**src/rtl/pio_led_sequencer.sv**
```systemverilog
// Purpose: decodes the PIO export word into mask/duty/mode/rate and drives the 8 user LEDs with PWM'd patterns.
// Latency: pio_word -> led = 1 sample cycle + wait to PWM wrap + 1 apply cycle + 1 output register cycle.
// Backpressure: none; pio_word is level-sampled and changes coalesce until the next PWM period boundary.
module pio_led_sequencer #(
    parameter int TICK_BASE      = 12000,
    parameter int PWM_DIV        = 1,
    parameter bit LED_ACTIVE_LOW = 1'b0
) (
    input  logic        clk_clk,
    input  logic        reset_reset,
    input  logic [31:0] pio_word,
    output logic [7:0]  led,
    output logic        cfg_applied
);

    typedef struct packed {
        logic [7:0] rate;
        logic [1:0] mode;
        logic [7:0] duty;
        logic [7:0] mask;
    } cfg_t;

    typedef enum logic {S_UP, S_DOWN} dir_e;

    localparam logic [1:0] MODE_STATIC = 2'd0;
    localparam logic [1:0] MODE_BLINK  = 2'd1;
    localparam logic [1:0] MODE_SCAN   = 2'd2;
    localparam logic [1:0] MODE_COUNT  = 2'd3;

    localparam int         PSC_W   = (PWM_DIV > 1) ? $clog2(PWM_DIV) : 1;
    // Wide enough for the slowest rate: 256 * TICK_BASE clocks per tick.
    localparam int         TICK_W  = $clog2(256 * TICK_BASE);
    localparam logic [7:0] LED_INV = LED_ACTIVE_LOW ? 8'hFF : 8'h00;

    cfg_t              word_fields;
    cfg_t              smp;
    cfg_t              cfg;
    logic [PSC_W-1:0]  psc;
    logic [7:0]        pcnt;
    logic [TICK_W-1:0] tcnt;
    logic [TICK_W-1:0] tick_lim;
    logic [7:0]        cnt;
    logic              bph;
    dir_e              dir_q, dir_d;
    logic [2:0]        pos_q, pos_d;
    logic [7:0]        pat;
    logic              psc_last;
    logic              wrap;
    logic              pend;
    logic              apply;
    logic              tick;
    logic              pwm_on;
    logic              unused_bits;

    assign word_fields = {pio_word[27:20], pio_word[17:16], pio_word[15:8], pio_word[7:0]};
    assign unused_bits = &{1'b0, pio_word[31:28], pio_word[19:18]};

    assign psc_last = (psc == PSC_W'(PWM_DIV - 1));
    assign wrap     = psc_last && (pcnt == 8'd254);
    assign pend     = (smp != cfg);
    // Config only changes on a period boundary so a brightness period is never cut short.
    assign apply    = wrap && pend;
    assign pwm_on   = (pcnt < cfg.duty);
    assign tick_lim = TICK_W'({1'b0, cfg.rate} + 9'd1) * TICK_W'(TICK_BASE) - TICK_W'(1);
    assign tick     = (tcnt == tick_lim);

    // Sample the PIO word every cycle; promote it to the active config on the PWM wrap.
    always_ff @(posedge clk_clk or posedge reset_reset) begin
        if (reset_reset) begin
            smp         <= '0;
            cfg         <= '0;
            cfg_applied <= 1'b0;
        end else begin
            smp         <= word_fields;
            cfg_applied <= apply;
            if (apply) begin
                cfg <= smp;
            end
        end
    end

    // PWM prescaler and 255-step period counter (0..254).
    always_ff @(posedge clk_clk or posedge reset_reset) begin
        if (reset_reset) begin
            psc  <= '0;
            pcnt <= 8'd0;
        end else if (psc_last) begin
            psc  <= '0;
            pcnt <= (pcnt == 8'd254) ? 8'd0 : pcnt + 8'd1;
        end else begin
            psc  <= psc + PSC_W'(1);
        end
    end

    // Rate tick plus blink phase and counter pattern; apply restarts everything and drops a coincident tick.
    always_ff @(posedge clk_clk or posedge reset_reset) begin
        if (reset_reset) begin
            tcnt <= '0;
            cnt  <= 8'd0;
            bph  <= 1'b1;
        end else if (apply) begin
            tcnt <= '0;
            cnt  <= 8'd0;
            bph  <= 1'b1;
        end else if (tick) begin
            tcnt <= '0;
            if (cfg.mode == MODE_COUNT) begin
                cnt <= cnt + 8'd1;
            end
            if (cfg.mode == MODE_BLINK) begin
                bph <= ~bph;
            end
        end else begin
            tcnt <= tcnt + TICK_W'(1);
        end
    end

    // Scan FSM state register; apply forces the sweep back to position 0 going up.
    always_ff @(posedge clk_clk or posedge reset_reset) begin
        if (reset_reset) begin
            dir_q <= S_UP;
            pos_q <= 3'd0;
        end else if (apply) begin
            dir_q <= S_UP;
            pos_q <= 3'd0;
        end else begin
            dir_q <= dir_d;
            pos_q <= pos_d;
        end
    end

    // Scan next state: bounce between 0 and 7 without repeating the endpoints.
    always_comb begin
        dir_d = dir_q;
        pos_d = pos_q;
        if (tick && (cfg.mode == MODE_SCAN)) begin
            case (dir_q)
                S_UP: begin
                    if (pos_q == 3'd7) begin
                        dir_d = S_DOWN;
                        pos_d = 3'd6;
                    end else begin
                        pos_d = pos_q + 3'd1;
                    end
                end
                S_DOWN: begin
                    if (pos_q == 3'd0) begin
                        dir_d = S_UP;
                        pos_d = 3'd1;
                    end else begin
                        pos_d = pos_q - 3'd1;
                    end
                end
                default: begin
                    dir_d = S_UP;
                    pos_d = 3'd0;
                end
            endcase
        end
    end

    // Pattern selection by mode.
    always_comb begin
        pat = 8'h00;
        case (cfg.mode)
            MODE_STATIC: pat = cfg.mask;
            MODE_BLINK:  pat = bph ? cfg.mask : 8'h00;
            MODE_SCAN:   pat = (8'd1 << pos_q) & cfg.mask;
            MODE_COUNT:  pat = cnt & cfg.mask;
            default:     pat = 8'h00;
        endcase
    end

    // Registered LED drive, gated by PWM and optionally inverted.
    always_ff @(posedge clk_clk or posedge reset_reset) begin
        if (reset_reset) begin
            led <= LED_INV;
        end else begin
            led <= (pat & {8{pwm_on}}) ^ LED_INV;
        end
    end

endmodule
```
**config.mk**
```make
export PLATFORM = asap7
export DESIGN_NAME = pio_led_sequencer
export DESIGN_NICKNAME = d
export VERILOG_FILES = /design/src/rtl/pio_led_sequencer.sv
export SDC_FILE = /design/constraint.sdc
export NUM_CORES = 1
export LEC_CHECK = 0
export BUFFER_PORTS_ARGS = -buffer_cell BUFx2_ASAP7_75t_R
export CORE_MARGIN = 1.5
export CORE_UTILIZATION = 55
export CORNER = WC
export CTS_BUF_LIST = BUFx2_ASAP7_75t_R BUFx4_ASAP7_75t_R BUFx8_ASAP7_75t_R
export CTS_CLUSTER_DIAMETER = 20
export DETAILED_ROUTE_END_ITERATION = 7
export PLACE_DENSITY = 0.73
export REMOVE_ABC_BUFFERS = 1
export SKIP_CTS_REPAIR_TIMING = 1
export SLEW_MARGIN = 5
export SYNTH_ARGS = -nofsm -noshare
export SYNTH_HDL_FRONTEND = slang
export SYNTH_SLANG_ARGS = --single-unit
```
**constraint.sdc**
```tcl
# times in ps, capacitances in fF
create_clock -name clk_clk -period 1710 [get_ports clk_clk]
set_clock_uncertainty 15 [all_clocks]
set_input_delay 513 -clock clk_clk [delete_from_list [all_inputs] [get_ports clk_clk]]
set_output_delay 513 -clock clk_clk [all_outputs]
set_load 1 [all_outputs]
```
* Word-level counts from Yosys, hierarchy flattened
Cells that the tools add are included.
Widths: inputs -> output; s select.
** Word-level totals
- Register bits :: 105
- Bits of input ports :: 34
- Output and inout port bits :: 9
- Word-level logic and storage cells :: 74
** Operators by class
- Add/sub/neg operators :: 8
- $mul :: 1
- Order comparisons :: 1
- Eq/ne operators :: 7
- Shifts and indexed selects :: 1
- Mux-type cells :: 22
- Bitwise logic cells :: 6
- Reductions and logical operators :: 11
** Operators by type and width (number)
- $mux 22 :: 2
- $mux 8 :: 5
- $pmux 8 s4 :: 1
- $ne 26x26->1 :: 1
- $and 8x8->8 :: 3
- $add 22x1->22 const B :: 1
- $eq 22x22->1 :: 1
- $sub 22x1->22 const B :: 1
- $mul 9x9->17 const B :: 1
- $add 8x1->8 const B :: 2
- $mux 3 :: 4
- $add 8x1->9 const B :: 1
- $eq 8x8->1 const B :: 1
- $lt 8x8->1 :: 1
- $mux 1 :: 8
- $reduce_bool 2->1 :: 4
- $shl 1x3->8 const A :: 1
- $pmux 3 s2 :: 1
- $eq 2x2->1 const B :: 2
- $reduce_and 2->1 :: 2
- $add 3x1->3 const B :: 1
- $eq 3x3->1 const B :: 1
- $logic_and 1x1->1 :: 3
- $logic_not 3->1 :: 1
- other kinds (6) :: 8

* Depth between registers and ports, before layout
Gate-level depths: netlist of the first run.
- Depth in word-level cells :: 7
- Mapped depth :: 25
- Depth with buffers taken out :: 22

* Least setup slack after synthesis of the first run
No wires, ideal clock.
- Kind :: reg-to-reg
- Start point :: reg cfg[19] (netlist name)
- End point :: reg cnt[6]
- Setup time :: 34.2 ps
- Arrival :: 1315.9 ps
- Data required time :: 1660.8 ps
- Setup slack :: 344.9 ps
- Cell stages (with the launch flop) :: 22
- Path buffers :: 3
- Clock period less this slack :: 1365.1 ps
- Cell sequence :: DFFASRHQNx1 -> BUFx2 -> OR5x1 -> BUFx2 -> NOR2x1 -> AND2x2 -> NOR2x1 -> XOR2x2 -> FAx1 -> OA21x2 -> FAx1 -> AOI211x1 -> OR3x1 -> OA211x2 -> OA211x2 -> OA31x2 -> OR3x1 -> XOR2x2 -> AND5x1 -> BUFx3 -> AND3x1 -> OA21x2
** Between the ends
- Word-level cells in the longest chain between the ends :: 6
- Elaborated cells on any way between the ends :: 10
- Classes of those cells :: add/sub: 2; mul: 1; eq/ne: 2; mux: 1; reduce/logical: 4
** Ends and longest elaborated chain
- start, declared :: RTL line 37 : cfg_t cfg;
- start signal, assigned :: RTL line 77 : cfg <= smp;
- $add 8x1->9 :: RTL line 64 : assign tick_lim = TICK_W'({1'b0, cfg.rate} + 9'd1) * TICK_W'(TICK_BASE) - TICK_W'(1);
- $mul 9x9->17 :: RTL line 64
- $sub 22x1->22 :: RTL line 64
- $eq 22x22->1 :: RTL line 65 : assign tick = (tcnt == tick_lim);
- $reduce_bool 2->1 (no line)
- $reduce_and 2->1 (no line)
- end signal, assigned :: RTL line 108 : cnt <= cnt + 8'd1;
- end, declared :: RTL line 42 : logic [7:0] cnt;
Several ways; a longest one is shown, not always the timed one.
A chain may end at the register's enable or synchronous reset.

* Worst setup path after layout of the first run
- Start point :: reg cfg[22] (netlist name)
- End point :: reg cnt[0]
The elaborated chain is that of the path after synthesis.

==> results of run 1 <==
[cell type report]
| class | count | share of cell area |
|---|---|---|
| clock buffer | 11 | 0.009481 |
| clock inverter | 5 | 0.007111 |
| inverter | 94 | 0.03389 |
| multi-input combinational | 572 | 0.5384 |
| sequential | 104 | 0.3205 |
| tap | 104 | 0.02465 |
| tie | 104 | 0.03698 |
| timing repair buffer | 49 | 0.02904 |
[path summary, 6_finish.rpt]
check | depth (start not counted) | endpoint
worst max register to register | 22 | cnt[0]
max in group asynchronous | 3 | tcnt[8]
worst max-delay path | 22 | cnt[0]
min in group asynchronous | 2 | pos_q[1]
worst min-delay path | 1 | pcnt[3]
worst min register to register | 1 | pcnt[3]
[report_power, final]
part / switching, uW / internal [uW]
clock network: 19.0 / 10.8
logic: 2.87 / 1.42
registers: 0.599 / 35.4
total: 22.4 / 47.6
[per-layer routing]
metal	share of wire	global-route usage
M2	0.41	0.1953
M3	0.49	0.1595
M4	0.075	0.01745
M5	0.024	0.01547
M6	0	0
M7	0	0
[kinds of logic after synthesis]
group                    Yosys count  synth area share
adder cells (fa/ha/maj)           35           0.05438
XOR/XNOR                          85            0.1211
flip-flops                       104            0.3501
AO/OA/AOI/OAI                    177            0.1903
other                              1         0.0003885
AND/OR/NAND/NOR                  275            0.2225
buffers and inverters            129           0.06125
[flip-flops by register name (all words and copies together), names as in the netlist]
| register | flops |
|---|---|
| cfg | 26 |
| smp | 26 |
| tcnt | 22 |
| cnt | 8 |
| led | 8 |
| pcnt | 8 |
| pos_q | 3 |
| bph | 1 |
| cfg_applied | 1 |
| dir_q | 1 |
[cell usage in the layout (no fill, tap or decap), types with 9 or more instances in the layout]
cell / n
DFFASRHQNx1: 104
TIEHIx1: 104
INVx1: 92
BUFx2: 50
AND3x1: 49
OR3x1: 48
XNOR2x2: 47
NAND2x1: 46
AND2x2: 46
OA21x2: 41
XOR2x2: 38
AO21x1: 33
OR2x2: 25
AOI21x1: 22
NOR2x1: 21
FAx1: 21
OR4x1: 18
OA211x2: 16
OAI21x1: 16
MAJx2: 14
OR5x1: 11
AO221x1: 9
BUFx4: 9
[metrics by stage]
step | utilization | cells | hold slack [ps] | power (uW)
after floorplan | - | 874 | 71.20 | 41.63
after global placement | 0.6045 | 1027 | 78.07 | 42.91
after detailed placement | 0.6045 | 1027 | 79.47 | 42.93
after CTS | 0.6147 | 1043 | 78.64 | 72.10
after global routing | 0.6147 | 1043 | 84.27 | 74.34
final | 0.6147 | 1043 | 77.86 | 71.58
==> impl_metrics.ini, run 1 <==
[critical_path]
end_kind = register
worst_ep_required_time_ps = 1767
critPathTopFamily = simple AND/OR/NAND/NOR gates
max_stage_delay_ps = 164
ff2ff_setup_slack_ps = 198
cpMaxStageDelayCell = DFFASRHQNx1
critPathMaxFanout = 15
rr_startpoint = cfg[22]
crit_buf_inv = 3
crit_chain = OR5x1 > OR2x2 > AND2x2 > OR3x1 > AND2x2 > FAx1 > INVx1 > FAx1 > INVx1 > FAx1 > XNOR2x2 > INVx1 > OA21x2 > AND3x1 > OA211x2 > OA211x2 > OA31x2 > OR3x1 > XOR2x2 > AND5x1 > XNOR2x2 > AND2x2
start_kind = register
worstPathArrival_ps = 1569
cp-startpoint = cfg[22]
criticalPathCategory = register to register

[finish]
n_fill_cell = 1117
syn2layout_area_growth_pct = 9.258
multiInputGateArea_um2 = 66.24
register_area_um2 = 39.42
drive_gt1_frac = 0.3280
nNetsFinal = 989
final_area_um2 = 123.0
antennaDiodeCount = 0

[place]
io_buffers = 36
placed_area_um2 = 121.0
gp_congestion = 0.5871
hpwlAfterDp_mm = 1.514
place_ws_ps = 203.8

[clock_network]
root_buffer = BUFx4
clkTransAtPathRegs_ps = 46
cts_buffer_depth = 2
cts_tree = built
htree_num_levels = 3
clock_latency_ps = 99
cts_made_buffers = 9
clkSinkCount = 104

[die]
die_area_um2 = 299.6
core-area_um2 = 200.2
die_x_um = 17.31
pin_count = 43
initial_core_util = 0.5626
die_y_um = 17.31
num_rows = 52

[timing]
drv_slew = 0
fin_crit_sh = 0.8842
setup_viol = 0
fin_setup_tns_ps = 0
fmax_mhz = 661.4
finalWorstSetupSlack_ps = 198.1
max_slew_margin = 0.2141
period_minus_slack_ps = 1512
grt_setup_unrepaired = false
worstMarginPinSlew_ps = 251.5
hold_violations = 0

[power_and_ir_drop]
ir_drop_uv = 383.6
leakage_uw = 1.501
p_per_area_mw_per_mm2 = 581.8

[yosys]
synth_area_um2 = 112.6
syn_inst = 806
synth_warnings = 1
synthDistinctLibCells = 38
ys_seq_elements = 104
netlist.area_leader.share = 0.3501
synth-async-reset-ratio = 1.000
ys_seq_area_frac = 0.3501
synthTopCellsByCount = 104 x DFFASRHQNx1, 94 x INVx1, 49 x AND3x1
yosys.cell_count.top_type = DFFASRHQNx1
synth_ff_type = DFFASRHQNx1
synth_top_cell_by_area = DFFASRHQNx1
synthTopCellsByArea = DFFASRHQNx1 35%, XNOR2x2 6.7%, XOR2x2 5.4%
postSynthAreaPerCell_um2 = 0.1397

[grt]
grt_usage = 0.07964
grt_start_max_net_pins = 73
grt_pass1_vias = 6837
gr-total-overflow = 0
grt_pass1_wl_mm = 3.222

[detailed_routing]
wl_m3_um = 957
ant_nets = 0
via_per_inst = 7.112
vias = 7418
drt-total-wl_mm = 1.946
detail_route.iter0.violations = 216
m4_wirelength_um = 145
wl_m2_um = 796
dr.pass1.iters = 4
wire_per_inst_um = 1.866
drc = 0

[worst_hold_path]
hold_class = register to register
min-delay-start = pcnt[3]

[status]
status = complete, no violations

[job]
max-cap-violations = 0
Power figures use the tool's default switching activity.
==> inputs of run 2 (changes only) <==
CTS_BUF_LIST = unset   (was BUFx2_ASAP7_75t_R BUFx4_ASAP7_75t_R BUFx8_ASAP7_75t_R)
CTS_CLUSTER_DIAMETER = unset   (was 20)
MAX_ROUTING_LAYER = M5   (was unset)
==> run 2 against run 1 <==
Effect of this change: register-to-register slack got worse by 18 ps; sequential share of layout area barely moved; clock power is 8.7% higher; critical path type unchanged; non-clock buffer count is the same.
==> impl_metrics.ini, run 2 (synthesis gave the netlist of run 1 again) <==
[die]
die_x_um = 17.31
die_y_um = 17.31
initial_core_util = 0.5626
die_area_um2 = 299.6
core-area_um2 = 200.2
num_rows = 52
pin_count = 43

[finish]
stdcell_count = 1043
top_regs = cfg (26), smp (26), tcnt (22)
n_fill_cell = 1097
antennaDiodeCount = 0
final_cell_mix = 104 x DFFASRHQNx1, 104 x TIEHIx1, 92 x INVx1, 49 x AND3x1, 49 x BUFx2
register_area_um2 = 39.42
nNetsFinal = 989
syn2layout_area_growth_pct = 9.284
drive_gt1_frac = 0.3280
multiInputGateArea_um2 = 66.24

[power_and_ir_drop]
p_per_area_mw_per_mm2 = 603.1
leakage_uw = 1.507
ir_drop_uv = 374.3
power.total_uw = 74.22

[timing]
grt_setup_unrepaired = false
fin_crit_sh = 0.8948
worstMarginPinSlew_ps = 270.9
setup_viol = 0
max_slew_margin = 0.1535
fmax_mhz = 653.6
fin_setup_tns_ps = 0
period_minus_slack_ps = 1530
finalWorstSetupSlack_ps = 179.9
drv_slew = 0
hold_violations = 0

[place]
gp_congestion = 0.6535
hpwlAfterDp_mm = 1.530
io_buffers = 36
place_ws_ps = 196.0
dp_cells = 1027

[critical_path]
criticalPathCategory = register to register
rr_startpoint = cfg[22]
critPathMaxFanout = 15
start_kind = register
worst_ep_required_time_ps = 1767
crit_chain = OR5x1 > OR2x2 > AND2x2 > OR3x1 > AND2x2 > FAx1 > INVx1 > FAx1 > INVx1 > FAx1 > XNOR2x2 > INVx1 > OA21x2 > AND3x1 > OA211x2 > OA211x2 > OA31x2 > OR3x1 > XOR2x2 > AND5x1 > XNOR2x2 > AND2x2
max_stage_delay_ps = 164
worstPathArrival_ps = 1587
end_kind = register
cp-startpoint = cfg[22]
cpMaxStageDelayCell = DFFASRHQNx1

[detailed_routing]
via_per_inst = 7.191
detail_route.iter0.violations = 254
ant_nets = 0
wire_per_inst_um = 1.871
vias = 7500
drt-total-wl_mm = 1.951
drc = 0
dr.pass1.iters = 4

[grt]
gr-total-overflow = 0
grt-busiest-layer = M2
use_m2 = 0.1976
grt_pass1_vias = 6841
grt_usage = 0.1048
grt_start_max_net_pins = 73
global_route.usage.m3 = 0.1603
grt_pass1_wl_mm = 3.260
use_m4 = 0.01564

[clock_network]
htree_num_levels = 3
cts_tree = built
cts_made_buffers = 9
clkTransAtPathRegs_ps = 50
root_buffer = BUFx4
cts_buffer_depth = 2
clock_latency_ps = 102
clkSinkCount = 104

[worst_hold_path]
min-delay-start = pcnt[3]
hold_class = register to register

[job]
max-cap-violations = 0

[status]
status = complete, no violations
[run 2: cell count changes in the layout (fill, tap and decap cells not counted), sizes merged]
cell | before | now
CKINVDC | 2 | 1
INV | 97 | 98
[run 2: final cells by class]
class                           count  area share
Clock buffer                       11     0.01055
Clock inverter                      5    0.006280
Inverter                           94     0.03389
Multi-Input combinational cell    572      0.5383
Sequential cell                   104      0.3204
Tap cell                          104     0.02464
Tie cell                          104     0.03697
Timing Repair Buffer               49     0.02903
[run 2: metal layers]
metal / vias up / wire length (um)
M3: 304 / 973
M1: 2859 / -
M5: 0 / 50
M4: 36 / 125
M6: 0 / 0
M7: - / 0
M2: 4301 / 801
[run 2: worst max-delay path: cells and delay by family, from the launching register on]
family,cells,cell delay [ps]
simple gates,9,599
fa+ha+maj,3,263
xor+xnor,3,193
compound gates,4,183
flops,1,164
buf+inv,3,76
[run 2: path summary, 6_finish.rpt]
check | end | slack [ps] | depth (start not counted)
max | cnt[0] | 180 | 22
min reg2reg | pcnt[3] | 77 | 1
min | pcnt[3] | 77 | 1
min in group asynchronous | pos_q[2] | 444 | 2
max in group asynchronous | smp[15] | 986 | 3
max reg2reg | cnt[0] | 180 | 22
[run 2: power breakdown]
part / leakage, uW / switching [uW] / internal (uW)
registers: 0.213 / 0.588 / 35.4
clock network: 0.0322 / 19.7 / 12.6
logic: 1.26 / 2.90 / 1.42
[run 2: metrics by stage]
step	instance area, um2	utilization	hold slack [ps]
after floorplan	114.3	-	71.20
after global placement	121.0	0.6045	78.03
after detailed placement	121.0	0.6045	78.20
after CTS	123.1	0.6148	77.18
after global routing	123.1	0.6148	81.90
final	123.1	0.6148	77.00
==> inputs of run 3 (changes only) <==
CORE_MARGIN = unset   (was 1.5)
CTS_CLUSTER_DIAMETER = 30   (was unset)
==> run 3 against run 2 <==
Effect of this change: die area down 11%; critical path depth unchanged; fmax up 1.7%; non-clock buffer count up 1; largest power group unchanged.
==> impl_metrics.ini, run 3 (synthesis gave the netlist of run 1 again) <==
[grt]
grt_start_max_net_pins = 56
grt_pass1_vias = 6777
grt_usage = 0.1176
gr-total-overflow = 0
grt_pass1_wl_mm = 3.178

[place]
place_ws_ps = 205.6
placed_area_um2 = 121.1
io_buffers = 36
gp_congestion = 0.6551
hpwlAfterDp_mm = 1.476

[timing]
grt_setup_unrepaired = false
worstMarginPinSlew_ps = 249.6
drv_slew = 0
hold_violations = 0
fin_crit_sh = 0.8801
fin_setup_tns_ps = 0
finalWorstSetupSlack_ps = 205.0
setup_viol = 0
max_slew_margin = 0.2199
period_minus_slack_ps = 1505
fmax_mhz = 664.4

[clock_network]
cts_made_buffers = 9
root_buffer = BUFx4
clock_latency_ps = 103
cts_buffer_depth = 2
clkSinkCount = 104
htree_num_levels = 3
clkTransAtPathRegs_ps = 53
cts_tree = built

[critical_path]
start_kind = register
cpMaxStageDelayCell = DFFASRHQNx1
critPathMaxFanout = 15
crit_chain = OR5x1 > OR2x2 > AND2x2 > OR3x1 > AND2x2 > FAx1 > INVx1 > FAx1 > INVx1 > FAx1 > XNOR2x2 > INVx1 > OA21x2 > AND3x1 > OA211x2 > OA211x2 > OA31x2 > OR3x1 > XOR2x2 > AND5x1 > XNOR2x2 > AND2x2
worst_ep_required_time_ps = 1768
critPathTopFamily = simple AND/OR/NAND/NOR gates
cp-startpoint = cfg[22]
criticalPathCategory = register to register
rr_startpoint = cfg[22]
end_kind = register
crit_buf_inv = 3
max_stage_delay_ps = 159
worstPathArrival_ps = 1563

[die]
die_area_um2 = 266.0
initial_core_util = 0.5626
core-area_um2 = 200.2
num_rows = 52
die_x_um = 16.31
pin_count = 43
die_y_um = 16.31

[detailed_routing]
m4_wirelength_um = 147
wire_per_inst_um = 1.850
ant_nets = 0
detail_route.iter0.violations = 185
wl_m3_um = 985
via_per_inst = 7.146
dr.pass1.iters = 3
drt-total-wl_mm = 1.931
vias = 7460
wl_m2_um = 763
drc = 0

[worst_hold_path]
min-delay-start = pcnt[3]
hold_class = register to register

[status]
status = complete, no violations

[power_and_ir_drop]
p_per_area_mw_per_mm2 = 599.1
power.total_uw = 73.83
ir_drop_uv = 387.5
leakage_uw = 1.507

[finish]
drive_gt1_frac = 0.3287
syn2layout_area_growth_pct = 9.440
top_regs = cfg (26), smp (26), tcnt (22)
final_area_um2 = 123.2
antennaDiodeCount = 0
nNetsFinal = 990
final_cell_mix = 104 x DFFASRHQNx1, 104 x TIEHIx1, 92 x INVx1, 49 x AND3x1, 49 x BUFx2

[job]
max-cap-violations = 0
[run 3: worst paths after layout]
| path | end | slack (ps) | cells past startpoint |
|---|---|---|---|
| max in group asynchronous | smp[19] | 1031 | 3 |
| max reg2reg | cnt[0] | 205 | 22 |
| min | pcnt[3] | 76 | 1 |
| max | cnt[0] | 205 | 22 |
| min in group asynchronous | pos_q[1] | 436 | 2 |
| min reg2reg | pcnt[3] | 76 | 1 |
[run 3: report_power, final]
group | internal, uW | switching [uW] | total, uW | leakage, uW
combinational | 1.43 | 2.92 | 5.61 | 1.26
sequential | 35.4 | 0.606 | 36.2 | 0.213
clock | 10.3 | 21.7 | 32.0 | 0.0303
[run 3: per-layer routing]
metal	vias up	part of all wire	track usage
M1	2860	-	-
M2	4259	0.40	0.2203
M3	312	0.51	0.1855
M4	29	0.076	0.01779
M5	0	0.018	0.01662
M6	0	0	-
M7	-	0	-
[run 3: metrics by stage]
stage / std cells / hold slack (ps) / util
floorplan: 874 / 71.20 / -
global placement: 1028 / 77.70 / 0.6049
detailed placement: 1028 / 76.54 / 0.6049
CTS: 1044 / 75.54 / 0.6157
global route: 1044 / 79.56 / 0.6157
finish: 1044 / 76.31 / 0.6157
[run 3: layout make-up]
type,instances,area [um2]
Tie cell,104,4.549
Inverter,94,4.170
Clock buffer,9,0.9185
Tap cell,104,3.033
Timing Repair Buffer,50,3.660
Fill cell,1116,76.92
Sequential cell,104,39.42
Clock inverter,7,1.239
Multi-Input combinational cell,572,66.24
